===== src/rtl/apb_ctrl_pkg.sv =====
// apb_ctrl_pkg: shared widths and FSM state encoding for the arbitrated APB master
package apb_ctrl_pkg;
    localparam int ADDR_W  = 16;
    localparam int DATA_W  = 16;
    localparam int NUM_REQ = 2;
    typedef enum logic [1:0] {IDLE, SETUP, ACCESS, DONE} state_e;
endpackage


===== src/rtl/rr_arbiter.sv =====
// rr_arbiter: 2-way round-robin arbiter; on a tie the requester not granted last wins
module rr_arbiter
    import apb_ctrl_pkg::*;
(
    input  logic [NUM_REQ-1:0] req,
    input  logic               last_grant,
    output logic [NUM_REQ-1:0] grant
);
    always_comb grant = (&req) ? (last_grant ? 2'b01 : 2'b10) : req;
endmodule


===== src/rtl/apb_arb_master.sv =====
// apb_arb_master: two requesters share one APB master port via round-robin arbitration
module apb_arb_master
    import apb_ctrl_pkg::*;
#(
    parameter int TIMEOUT = 16
) (
    input  logic                           pclk,
    input  logic                           preset,
    input  logic [NUM_REQ-1:0]             req_valid,
    input  logic [NUM_REQ-1:0]             req_write,
    input  logic [NUM_REQ-1:0][ADDR_W-1:0] req_addr,
    input  logic [NUM_REQ-1:0][DATA_W-1:0] req_wdata,
    output logic [NUM_REQ-1:0]             resp_done,
    output logic [DATA_W-1:0]              resp_rdata,
    output logic                           resp_err,
    output logic                           busy,
    output logic                           psel,
    output logic                           penable,
    output logic                           pwrite,
    output logic [ADDR_W-1:0]              paddr,
    output logic [DATA_W-1:0]              pwdata,
    input  logic [DATA_W-1:0]              prdata,
    input  logic                           pready,
    input  logic                           pslverr
);
    localparam int CW = $clog2(TIMEOUT + 1);

    state_e              state_q;
    logic [NUM_REQ-1:0]  grant;
    logic                gnt_idx;
    logic                gnt_q;
    logic                last_grant_q;
    logic [CW-1:0]       cnt_q;
    logic [CW-1:0]       cnt_d;
    logic [NUM_REQ-1:0]  resp_done_q;
    logic [DATA_W-1:0]   resp_rdata_q;
    logic                resp_err_q;
    logic                busy_q;
    logic                psel_q;
    logic                penable_q;
    logic                pwrite_q;
    logic [ADDR_W-1:0]   paddr_q;
    logic [DATA_W-1:0]   pwdata_q;

    rr_arbiter u_arb (
        .req        (req_valid),
        .last_grant (last_grant_q),
        .grant      (grant)
    );

    assign gnt_idx = grant[1];
    assign cnt_d   = cnt_q + 1'b1;

    always_ff @(posedge pclk or negedge preset) begin
        if (!preset) begin
            state_q      <= IDLE;
            gnt_q        <= 1'b0;
            last_grant_q <= 1'b1;
            cnt_q        <= '0;
            resp_done_q  <= '0;
            resp_rdata_q <= '0;
            resp_err_q   <= 1'b0;
            busy_q       <= 1'b0;
            psel_q       <= 1'b0;
            penable_q    <= 1'b0;
            pwrite_q     <= 1'b0;
            paddr_q      <= '0;
            pwdata_q     <= '0;
        end else begin
            resp_done_q <= '0;
            unique case (state_q)
                IDLE: if (|req_valid) begin
                    state_q      <= SETUP;
                    busy_q       <= 1'b1;
                    psel_q       <= 1'b1;
                    gnt_q        <= gnt_idx;
                    last_grant_q <= gnt_idx;
                    cnt_q        <= '0;
                    pwrite_q     <= req_write[gnt_idx];
                    paddr_q      <= req_addr[gnt_idx];
                    pwdata_q     <= req_write[gnt_idx] ? req_wdata[gnt_idx] : '0;
                end
                SETUP: begin
                    state_q   <= ACCESS;
                    penable_q <= 1'b1;
                end
                ACCESS: if (pready || cnt_d == CW'(TIMEOUT)) begin
                    // a late pready on the final wait cycle still completes normally
                    state_q      <= DONE;
                    psel_q       <= 1'b0;
                    penable_q    <= 1'b0;
                    resp_done_q  <= gnt_q ? 2'b10 : 2'b01;
                    resp_rdata_q <= (pready && !pwrite_q) ? prdata : '0;
                    resp_err_q   <= pready ? pslverr : 1'b1;
                end else begin
                    cnt_q <= cnt_d;
                end
                DONE: begin
                    state_q <= IDLE;
                    busy_q  <= 1'b0;
                end
            endcase
        end
    end

    assign resp_done  = resp_done_q;
    assign resp_rdata = resp_rdata_q;
    assign resp_err   = resp_err_q;
    assign busy       = busy_q;
    assign psel       = psel_q;
    assign penable    = penable_q;
    assign pwrite     = pwrite_q;
    assign paddr      = paddr_q;
    assign pwdata     = pwdata_q;
endmodule


===== config.mk =====
export PLATFORM = asap7
export DESIGN_NAME = apb_arb_master
export DESIGN_NICKNAME = d
export VERILOG_FILES = /design/src/rtl/apb_ctrl_pkg.sv /design/src/rtl/rr_arbiter.sv /design/src/rtl/apb_arb_master.sv
export SDC_FILE = /design/constraint.sdc
export NUM_CORES = 1
export LEC_CHECK = 0
export ABC_AREA = 1
export ABC_CLOCK_PERIOD_IN_PS = 490
export BUFFER_PORTS_ARGS = -buffer_cell BUFx2_ASAP7_75t_R
export CAP_MARGIN = 20
export CORE_UTILIZATION = 50
export CORNER = TC
export DETAILED_ROUTE_END_ITERATION = 10
export PLACE_DENSITY = 0.77
export SETUP_SLACK_MARGIN = 5.0
export SYNTH_ARGS = -nofsm -noshare
export SYNTH_HDL_FRONTEND = slang
export SYNTH_SLANG_ARGS = --single-unit

===== constraint.sdc =====
# times in ps, capacitances in fF
create_clock -name pclk -period 490 [get_ports pclk]
set_input_delay 0 -clock pclk [delete_from_list [all_inputs] [get_ports pclk]]
set_output_delay 0 -clock pclk [all_outputs]
set_load 2 [all_outputs]

# Word level (Yosys, flattened, before mapping)
# Index checks and enable logic that the tools add are counted.
[totals]
register_bits = 64
input_bits = 88
output_inout_bits = 55
word_cells = 63
[classes]
n_addsub = 1
order_cmp = 1
n_eq_ne = 7
mux = 25
reduce_logical = 16
[ops]
columns = ["operator", "count"]
rows = [
  ["two-way mux 16 bit", 6],
  ["two-way mux 2 bit", 7],
  ["AND reduction 2 bit", 6],
  ["two-way mux 5 bit", 2],
  ["case mux 5 bit (2 select lines)", 1],
  ["case mux 2 bit (4 select lines)", 1],
  ["inequality test 2 bit (second input constant)", 3],
  ["case mux 1 bit (2 select lines)", 3],
  ["AND reduction 3 bit", 2],
  ["nonzero test 2 bit", 3],
  ["adder 5 x 1 -> 5 bit (second input constant)", 1],
  ["== test 5 bit (second input constant)", 1],
  ["two-way mux 1 bit", 5],
  ["== test 2 bit (second input constant)", 2],
  ["== test 2 x 1 -> 1 bit (second input constant)", 1],
  ["logical NOT 2 bit", 1],
  ["< comparator 1 x 2 -> 1 bit (second input constant)", 1],
  ["OR reduction 2 bit", 1],
  ["logical AND 1 bit", 1],
  ["logical NOT 1 bit", 1],
  ["logical OR 1 bit", 1],
]

# Longest topological paths before layout
# Gate-level depths: netlist of the first run.
[logic_depth]
word_depth = 5
depth_mapped = 8
depth_no_buf = 7

# Cells and area by module
# From an unflattened synthesis of the first run, not the netlist that was laid out.
[hier_totals]
hier_cells = 359
area_unflattened_um2 = 49.251
[modules_own_cells]
columns = ["module", "instances", "cells_each", "area_per_inst_um2", "seq_area_each_um2"]
rows = [
  ["apb_arb_master", 1, 354, 48.843, 24.261],
  ["rr_arbiter", 1, 5, 0.408, 0.000],
]

# Worst setup path before layout of the first run
# Ideal clock, no wire load.
[synth_path]
path_kind = "register to register"
start = "reg state_q[0]"
end = "reg pwdata_q[0] (netlist: pwdata[0])"
setup_ps = 23.1
t_arrival_ps = 207.9
required_ps = 466.9
path_slack_ps = 259.0
stages_incl_launch_ff = 8
n_path_buf = 3
synth_period_minus_slack_ps = 231.0
cell_sequence = "DFFASRHQNx1 -> NAND2x1 -> AOI21x1 -> BUFx6f -> OAI21x1 -> BUFx6f -> BUFx12f -> OAI21x1"
[synth_between]
elab_chain_len = 2
[synth_rtl]
columns = ["item", "line_no", "rtl"]
rows = [
  ["from (decl)", "apb_arb_master.sv:28", "state_e state_q;"],
  ["from (signal assigned)", "apb_arb_master.sv:56", "state_q <= IDLE;"],
  ["from (signal assigned)", "apb_arb_master.sv:73", "state_q <= SETUP;"],
  ["from (signal assigned)", "apb_arb_master.sv:84", "state_q <= ACCESS;"],
  ["logical NOT 2 bit", "apb_arb_master.sv:71", "unique case (state_q)"],
  ["AND reduction 2 bit (no source line)", "n/a", ""],
  ["to (signal assigned)", "apb_arb_master.sv:81", "pwdata_q <= req_write[gnt_idx] ? req_wdata[gnt_idx] : '0;"],
  ["to (decl)", "apb_arb_master.sv:43", "logic [DATA_W-1:0] pwdata_q;"],
]
# No other way between the ends.
# A chain may end at the register's enable or synchronous reset.

# Worst setup path after layout of the first run
[layout_path]
start = "reg last_grant_q"
end = "reg pwdata_q[5] (netlist: pwdata[5])"
[layout_between]
elab_chain_len = 5
elab_cells_between_ends = 7
classes_between = "7 x mux"
[layout_rtl]
columns = ["item", "line_no", "rtl"]
rows = [
  ["from (decl)", "apb_arb_master.sv:32", "logic last_grant_q;"],
  ["from (signal assigned)", "apb_arb_master.sv:77", "last_grant_q <= gnt_idx;"],
  ["two-way mux 2 bit (*) (2 in a row)", "rr_arbiter.sv:9", "always_comb grant = (&req) ? (last_grant ? 2'b01 : 2'b10) : req;"],
  ["two-way mux 16 bit (implied by the code) or two-way mux 1 bit (tied branches) (2 in a row)", "apb_arb_master.sv:81", ""],
  ["two-way mux 16 bit (*)", "apb_arb_master.sv:81", ""],
]
# Mark *: on every way between the ends. The rest lies on a longest branch, timed or not. The select of a mux whose other input is x is not followed.

==> qor.yml, run 1 <==
status: "finished, final reports clean"
layout_commonest_cell: "BUFx2"
gp_congestion: 0.5442
pin_count: 143
hp-start: "req_wdata[8]"
startpoint_type: "flip-flop"
drtIter0Drc: 125
dp_hpwl_um: 822.9
start_util_pct: 51.83
htreeDepth: 3
synth_area_um2: 50.33
die_area_um2: 144.8
die_h_um: 12.03
root_buffer: "BUFx2"
maxCapViolations: 0
total_leakage_power_uw: 0.05966
timing.hold.ws_ps: 2.323
crit_arrival_ps: 402
wl_mm: 1.511
overflow: 0
fin_crit_sh_pct: 72.58
grt_pass1_vias: 4375
vias_per_cell: 5.876
fp.dieW_um: 12.03
grt_first_pass_wirelength_mm: 2.040
whs_path_depth: 6
path_clk_slew_ps: 36
setup_violations: 0
rows: 36
mostFrequentLayoutCells: "BUFx2, INVx1, DFFASRHQNx1, TIEHIx1"
wl_per_cell_um: 1.737
cellPowerDensity_nw_per_um2: 10680
final.setup.tns_ps: 0
grt_max_degree: 43
setup_slack_ps: 134.4
insertion_delay_ps: 64
yosysWarnings: 1
ant_nets: 0
cts_setup_buffers: 0
nNetsFinal: 881
worst_r2r_startpoint: "last_grant_q"
hold_class: "primary input to flip-flop"
layout-drive-gt1-share_pct: 53.13
fmax_mhz: 2812
area_growth_syn_to_layout_pct: 63.76
r2r_slack_ps: 134
cts_tree: "done"
rsz0062_at_grt: "no"
first_pass_iters: 3
cts_buffer_depth: 2
syn_avg_cell_area_um2: 0.1398
worst_slew_pin_slew_ps: 212.0
yosysTopAreaCell: "DFFASRHQNx1"
synth_area_leaders: "DFFASRHQNx1, OAI21x1, NAND2x1"
reg2regPathDepth: 7
n_antenna_cell: 0
cts.repair.resized: 0
crit_type: "flip-flop to flip-flop"
vias: 5112
reg2reg_to: "pwdata[5]"
maxSlewViolCount: 0
whs_endpoint: "pwdata[8]"
hold_violations: 0
maxSlewHeadroom_pct: 33.75
core_um2: 97.10
crit_fanout: 33
drc: 0
crit_path_end_kind: "flip-flop"
io_buffers: 142
peakVddDrop_mv: 4.307
synth_seq_cells: 64
yosysSeqAreaShare_pct: 48.20
grt_usage_pct: 10.64
synth_top_area_share_pct: 48.20
syn_inst: 360
period_needed_ps: 355.6
synth_cell_types: 24
numCtsBuffers: 9
clock_sinks: 64
pre_cts_ws_ps: 140.4
crit_required_ps: 536
fin_skew_ps: 5.954
cts_hold_buf: 128
-- layer usage --
| metal | GRT usage (%) | share of wire, % | wire length (µm) |
|---|---|---|---|
| M5 | 4.349 | 4.8 | 73 |
| M2 | 22.88 | 31 | 465 |
| M7 | 0 | 0 | 0 |
| M3 | 21.34 | 52 | 788 |
| M6 | 0 | 0 | 0 |
| M4 | 3.747 | 12 | 185 |
-- cells by family (layout without fill, tap and decap cells) --
family | after synthesis | in the layout | synth area share [%]
other | 1 | 64 | 0.08691
buffers and inverters | 94 | 469 | 10.60
DFF | 64 | 64 | 48.20
and+or+nand+nor | 99 | 99 | 18.05
AOI/OAI and AO/OA | 102 | 102 | 23.06
-- per-stage QoR --
step / util [%] / power [µW] / cells / instance area [µm²]
finish: 84.88 / 880.1 / 870 / 82.42
floorplan: - / 583.1 / 423 / 53.09
CTS: 76.77 / 846.9 / 762 / 74.55
global route: 84.88 / 910.8 / 870 / 82.42
global placement: 65.60 / 676.8 / 618 / 63.70
detailed placement: 65.60 / 682.4 / 618 / 63.70
-- registers in the layout, summed over array words and instances, names as in the netlist, 2 cells and up --
| register | count |
|---|---|
| state_q | 2 |
| pwdata | 16 |
| paddr | 16 |
| resp_rdata | 16 |
| cnt_q | 5 |
| resp_done | 2 |
-- worst max-delay path by stage --
| stage | start | to | slack, ps |
|---|---|---|---|
| floorplan | state_q[0] | pwdata[0] | 259 |
| global placement | state_q[1] | cnt_q[0] | 151 |
| detailed placement | state_q[1] | cnt_q[1] | 140 |
| CTS | state_q[1] | cnt_q[1] | 136 |
| global route | last_grant_q | pwdata[8] | 115 |
| finish | last_grant_q | pwdata[5] | 134 |
-- critical path: stages, from the launching register on --
cell and delay (ps):
DFFASRHQNx1 67, INVx1 16, AO21x1 29, BUFx3 58
AND2x2 38, OAI21x1 67, OAI21x1 33, BUFx2 25
-- power breakdown --
group	leakage, µW	internal (µW)	switching (µW)	total [µW]
Clock	0.00176	40.9	61.4	102
Sequential	0.0105	245	43.8	289
Combinational	0.0474	221	268	489
Total	0.0597	507	373	880
-- synthesized netlist by cell type --
cell,number
OA211x2,1
BUFx2,12
NOR3x1,1
BUFx6f,3
AOI21x1,21
NOR2x2,1
NOR2x1,22
AO21x1,25
INVx2,4
BUFx3,6
OA21x2,2
INVx1,67
BUFx12f,1
AND2x2,17
OR3x1,1
AND4x1,16
DFFASRHQNx1,64
TIEHIx1,1
AND3x1,3
NAND2x1,37
INVx3,1
OAI22x1,16
OAI21x1,37
NAND2x2,1
-- final cells by class --
| class | instances | area (µm²) |
|---|---|---|
| Inverter | 72 | 3.237 |
| Fill cell | 377 | 14.68 |
| Tie cell | 64 | 2.799 |
| Timing Repair Buffer | 381 | 27.82 |
| Tap cell | 72 | 2.100 |
| Sequential cell | 64 | 24.26 |
| Clock inverter | 5 | 0.4520 |
| Clock buffer | 11 | 1.064 |
| Multi-Input combinational cell | 201 | 20.69 |
No activity file was read; power rests on OpenSTA's default activity.
==> run 2: changes to the inputs <==
ABC_CLOCK_PERIOD_IN_PS = 310   (was 490)
CORE_UTILIZATION = 46   (was 50)
PLACE_DENSITY = 0.75   (was 0.77)
clock period = 310 ps   (was 490 ps; I/O delays follow)
==> run 2 against run 1 <==
  * Count of clock-buffer cells in the layout up 2
  * Fmax is 21% higher
  * Worst setup slack worse by 120 ps
  * Via count shrank 1.0%
  * Wire length fell by 5.2%
  * Critical path type unchanged
  * Utilization down 6.4 points
  * Die area grew 7.2%
  * Non-clock buffer count is 13 higher
==> qor.yml, run 2 (synthesis results as in run 1) <==
crit_arrival_ps: 339  # was 402 ps
root_buffer: "BUFx2"  # unchanged
fillCellCount: 466  # was 377
crit_type: "flip-flop to flip-flop"  # unchanged
startpoint_type: "flip-flop"  # unchanged
overflow: 0  # unchanged
io_buffers: 142  # unchanged
ant_nets: 0  # unchanged
grt_max_degree: 37  # was 43
r2r_slack_ps: 16  # was 134 ps
cts.repair.resized: 0  # unchanged
fin_crit_sh_pct: 94.71  # was 72.58%
grt_first_pass_wirelength_mm: 1.981  # was 2.040 mm
crit_path_end_kind: "flip-flop"  # unchanged
area_growth_syn_to_layout_pct: 66.74  # was 63.76%
maxSlewViolCount: 0  # unchanged
grt_use_m3_pct: 19.80  # was 21.34%
crit_fanout: 32  # was 33
drtIter0Drc: 74  # was 125
period_needed_ps: 293.6  # was 355.6 ps
die_h_um: 12.46  # was 12.03 µm
wl_mm: 1.432  # was 1.511 mm
drc: 0  # unchanged
htreeDepth: 3  # unchanged
mostFrequentLayoutCells: "BUFx2, INVx1, DFFASRHQNx1, TIEHIx1"  # unchanged
vias: 5061  # was 5112
cellPowerDensity_nw_per_um2: 16700  # was 10680 nW/µm²
maxSlewHeadroom_pct: 57.11  # was 33.75%
stdcell_count: 887  # was 870
cts_hold_buf: 129  # was 128
peakVddDrop_mv: 7.670  # was 4.307 mV
insertion_delay_ps: 63  # was 64 ps
wl_per_cell_um: 1.614  # was 1.737 µm
timing.hold.ws_ps: 3.264  # was 2.323 ps
status: "finished, final reports clean"  # unchanged
fp.dieW_um: 12.46  # was 12.03 µm
numCtsBuffers: 9  # unchanged
grt_usage_pct: 9.952  # was 10.64%
gp_congestion: 0.5642  # was 0.5442
final_area_um2: 83.92  # was 82.42 µm²
hold_violations: 0  # unchanged
worst_slew_pin_slew_ps: 137.2  # was 212.0 ps
cts_setup_buffers: 0  # unchanged
core_um2: 106.9  # was 97.10 µm²
busiest_layer: "M2"  # unchanged
first_pass_iters: 4  # was 3
place_area_um2: 64.40  # was 63.70 µm²
dp_hpwl_um: 849.3  # was 822.9 µm
start_util_pct: 47.07  # was 51.83%
total_leakage_power_uw: 0.06144  # was 0.05966 µW
pin_count: 143  # unchanged
grt_pass1_vias: 4492  # was 4375
crit_required_ps: 355  # was 536 ps
layout_commonest_cell: "BUFx2"  # unchanged
n_antenna_cell: 0  # unchanged
die_area_um2: 155.3  # was 144.8 µm²
dp_cells: 626  # was 618
setup_violations: 0  # unchanged
cts_tree: "done"  # unchanged
hold_class: "primary input to flip-flop"  # unchanged
vias_per_cell: 5.706  # was 5.876
path_clk_slew_ps: 37  # was 36 ps
grt_util_m4_pct: 5.052  # was 3.747%
use_m2_pct: 20.01  # was 22.88%
clock_sinks: 64  # unchanged
fin_skew_ps: 5.612  # was 5.954 ps
cts_buffer_depth: 2  # unchanged
rsz0062_at_grt: "no"  # unchanged
layout-drive-gt1-share_pct: 53.88  # was 53.13%
fmax_mhz: 3406  # was 2812 MHz
rows: 38  # was 36
maxCapViolations: 0  # unchanged
nNetsFinal: 894  # was 881
final.setup.tns_ps: 0  # unchanged
==> run 2: cell types whose count changed in the layout (fill, tap and decap cells not counted), sizes merged <==
cell and delta:
BUF +15, INV -2
==> run 2: worst max-delay path, stage by stage (launching register included) <==
cell	delay [ps]
DFFASRHQNx1	65
INVx1	14
AO21x1	29
BUFx3	37
INVx2	15
BUFx6f	37
AOI21x1	16
BUFx2	23
OAI21x1	11
BUFx2	20
==> run 2: path summary, 6_finish.rpt <==
kind | start | to | cells after the start
worst min-delay path | req_addr[10] | paddr[10] | 6
worst max-delay path | last_grant_q | pwdata[4] | 9
worst min register to register | penable | penable | 1
max in group asynchronous | preset | last_grant_q | 6
worst max register to register | last_grant_q | pwdata[4] | 9
min in group asynchronous | preset | resp_rdata[6] | 5
==> run 2: stage by stage <==
step           power (µW)  setup slack (ps)  util [%]
2_1_floorplan       921.7             78.99         -
3_3_place_gp         1077             34.73     60.23
3_5_place_dp         1086             24.62     60.23
4_1_cts              1354             17.28     70.58
5_1_grt              1452             8.037     78.48
6_report             1401             16.41     78.48
==> run 2: power by group <==
group          switching, µW  internal (µW)
Combinational            419            354
Clock                   90.7           81.6
Sequential              68.4            387
Total                    578            823
==> run 2: layout make-up <==
cell class	instances	area [µm²]	share of cell area, %
tie	64	2.799	3.336
multi-input combinational	201	20.69	24.65
tap	76	2.216	2.641
clock buffer	13	1.414	1.685
sequential	64	24.26	28.91
timing repair buffer	394	29.06	34.62
inverter	72	3.237	3.857
clock inverter	3	0.2479	0.2953
==> run 2: layer usage <==
metal | share of wire (%) | up-vias | wire (µm)
M7 | 0 | - | 0
M6 | 0 | 0 | 0
M5 | 5.9 | 0 | 84
M4 | 12 | 88 | 168
M3 | 50 | 360 | 721
M2 | 32 | 2641 | 458
M1 | - | 1972 | -
==> run 3: changes to the inputs <==
CTS_BUF_LIST = BUFx4_ASAP7_75t_R BUFx8_ASAP7_75t_R BUFx16f_ASAP7_75t_R   (was not set)
==> run 3 against run 2 <==
  * Clock skew shrank 1.9 ps
  * Count of clock-buffer cells in the layout shrank 2
  * First-iteration DRC count grew 23%
  * Fmax grew 1.5%
  * Largest cell class unchanged
  * Sequential share of layout area grew 0.84 points
  * Die area is the same
  * Clock power is essentially flat
  * Critical path depth is the same
  * Non-clock buffer count shrank 32
  * Critical path type unchanged
  * Cell area shrank 2.8%
  * Hold slack lost 2.9 ps
  * Register-to-register slack gained 4 ps
==> qor.yml, run 3 (synthesis results as in run 1) <==
htreeDepth: 3  # unchanged
fp.dieW_um: 12.46  # unchanged
worst_slew_pin_slew_ps: 135.3  # was 137.2 ps
layout-drive-gt1-share_pct: 51.99  # was 53.88%
overflow: 0  # unchanged
startpoint_type: "flip-flop"  # unchanged
path_clk_slew_ps: 21  # was 37 ps
drc: 0  # unchanged
crit_type: "flip-flop to flip-flop"  # unchanged
start_util_pct: 47.07  # unchanged
setup_violations: 0  # unchanged
fillCellCount: 518  # was 466
wl_m4_um: 156  # was 168 µm
cp_num_buf_inv: 6  # unchanged
die_area_um2: 155.3  # unchanged
reg2regPathDepth: 9  # unchanged
peakVddDrop_mv: 7.733  # was 7.670 mV
crit_top_cell: "BUFx2"  # unchanged
crit_path_end_kind: "flip-flop"  # unchanged
timing.critical_path.from: "last_grant_q"  # unchanged
layout_commonest_cell: "BUFx2"  # unchanged
die_h_um: 12.46  # unchanged
crit_required_ps: 356  # was 355 ps
vias_per_cell: 5.729  # was 5.706
grt_pass1_vias: 4526  # was 4492
cts_buffer_depth: 2  # unchanged
grt_usage_pct: 9.994  # was 9.952%
maxSlewViolCount: 0  # unchanged
stdcell_count: 855  # was 887
cts_setup_buffers: 0  # unchanged
hold_class: "primary input to flip-flop"  # unchanged
core_um2: 106.9  # unchanged
vias: 4898  # was 5061
numCtsBuffers: 9  # unchanged
hold_violations: 0  # unchanged
wl_per_cell_um: 1.591  # was 1.614 µm
cellPowerDensity_nw_per_um2: 17000  # was 16700 nW/µm²
total_leakage_power_uw: 0.05907  # was 0.06144 µW
maxCapViolations: 0  # unchanged
hp-start: "req_write[0]"  # was req_addr[10]
place_area_um2: 64.40  # unchanged
dp_cells: 626  # unchanged
root_buffer: "BUFx4"  # was BUFx2
crit_family: "buffers and inverters"  # unchanged
fin_crit_sh_pct: 93.33  # was 94.71%
grt_first_pass_wirelength_mm: 1.991  # was 1.981 mm
period_needed_ps: 289.3  # was 293.6 ps
dp_hpwl_um: 849.3  # unchanged
rows: 38  # unchanged
crit_fanout: 32  # unchanged
maxSlewHeadroom_pct: 57.73  # was 57.11%
path_cells: "INVx1, AO21x1, BUFx3, INVx2, BUFx6f, AOI21x1, BUFx2, OAI21x1, BUFx2"  # unchanged
drtIter0Drc: 91  # was 74
final_area_um2: 81.56  # was 83.92 µm²
area_growth_syn_to_layout_pct: 62.05  # was 66.74%
io_buffers: 142  # unchanged
crit_arrival_ps: 335  # was 339 ps
status: "finished, final reports clean"  # unchanged
whs_endpoint: "pwrite"  # was paddr[10]
fmax_mhz: 3457  # was 3406 MHz
whs_path_depth: 4  # was 6
reg2reg_to: "pwdata[8]"  # was pwdata[4]
cts_tree: "done"  # unchanged
wl_m3_um: 680  # was 721 µm
cp_slowest_cell: "DFFASRHQNx1"  # unchanged
ant_nets: 0  # unchanged
r2r_slack_ps: 21  # was 16 ps
pin_count: 143  # unchanged
rsz0062_at_grt: "no"  # unchanged
clock_sinks: 64  # unchanged
final.setup.tns_ps: 0  # unchanged
n_antenna_cell: 0  # unchanged
mostFrequentLayoutCells: "BUFx2, INVx1, DFFASRHQNx1, TIEHIx1"  # unchanged
first_pass_iters: 3  # was 4
grt_max_degree: 37  # unchanged
wl_m2_um: 439  # was 458 µm
worst_r2r_startpoint: "last_grant_q"  # unchanged
insertion_delay_ps: 61  # was 63 ps
nNetsFinal: 862  # was 894
wl_mm: 1.360  # was 1.432 mm
critical_path.max_stage_delay_ps: 62  # was 65 ps
fin_skew_ps: 3.686  # was 5.612 ps
gp_congestion: 0.5642  # unchanged
[run 3: changes by cell type in the layout (fill, tap and decap cells not counted), sizes merged]
cell,previous run,this run
BUF,407,373
INV,75,77
[run 3: power breakdown]
group / switching [µW] / internal, µW / total [µW]
clock: 89.9 / 79.4 / 169
sequential: 67.5 / 388 / 456
combinational: 413 / 348 / 761
total: 570 / 816 / 1390
[run 3: per-layer routing]
layer,vias up,track usage [%],share of wire (%)
M7,-,0,0
M6,0,0,0
M5,0,4.683,6.1
M4,88,4.686,11
M3,364,19.90,50
M2,2538,20.11,32
M1,1908,-,-
[run 3: area by class of cell]
type | instances | area [µm²] | share of cell area (%)
Tap cell | 76 | 2.216 | 2.717
Inverter | 72 | 3.237 | 3.969
Multi-Input combinational cell | 201 | 20.69 | 25.37
Timing Repair Buffer | 362 | 26.73 | 32.77
Clock inverter | 5 | 0.3645 | 0.4469
Tie cell | 64 | 2.799 | 3.432
Clock buffer | 11 | 1.268 | 1.555
Sequential cell | 64 | 24.26 | 29.75
[run 3: through the flow]
stage	worst slack, ps	hold WS, ps	power [µW]	util, %
floorplan	78.99	-26.67	921.7	-
global placement	34.73	24.50	1077	60.23
detailed placement	24.62	24.85	1086	60.23
CTS	19.71	-30.94	1356	70.75
global route	10.45	0.3941	1439	76.27
finish	20.69	0.3999	1387	76.27
[run 3: worst max path at each step]
| stage | end | slack, ps | cells past startpoint |
|---|---|---|---|
| after floorplan | pwdata[0] | 79 | 7 |
| after global placement | cnt_q[3] | 35 | 7 |
| after detailed placement | cnt_q[4] | 25 | 7 |
| after CTS | pwdata[8] | 20 | 9 |
| after global routing | pwdata[4] | 10 | 9 |
| final | pwdata[8] | 21 | 9 |
[run 3: what timing repair did]
item,CTS,global route
gates resized for setup,0,0
hold buffers,132,81
hold endpoints to repair,80,36
[run 3: tightest hold or removal path: cells and delay by family]
kind	cells	cell delay [ps]
AO/OA/AOI/OAI	2	42
AND/OR/NAND/NOR	1	19
buffers and inverters	1	15
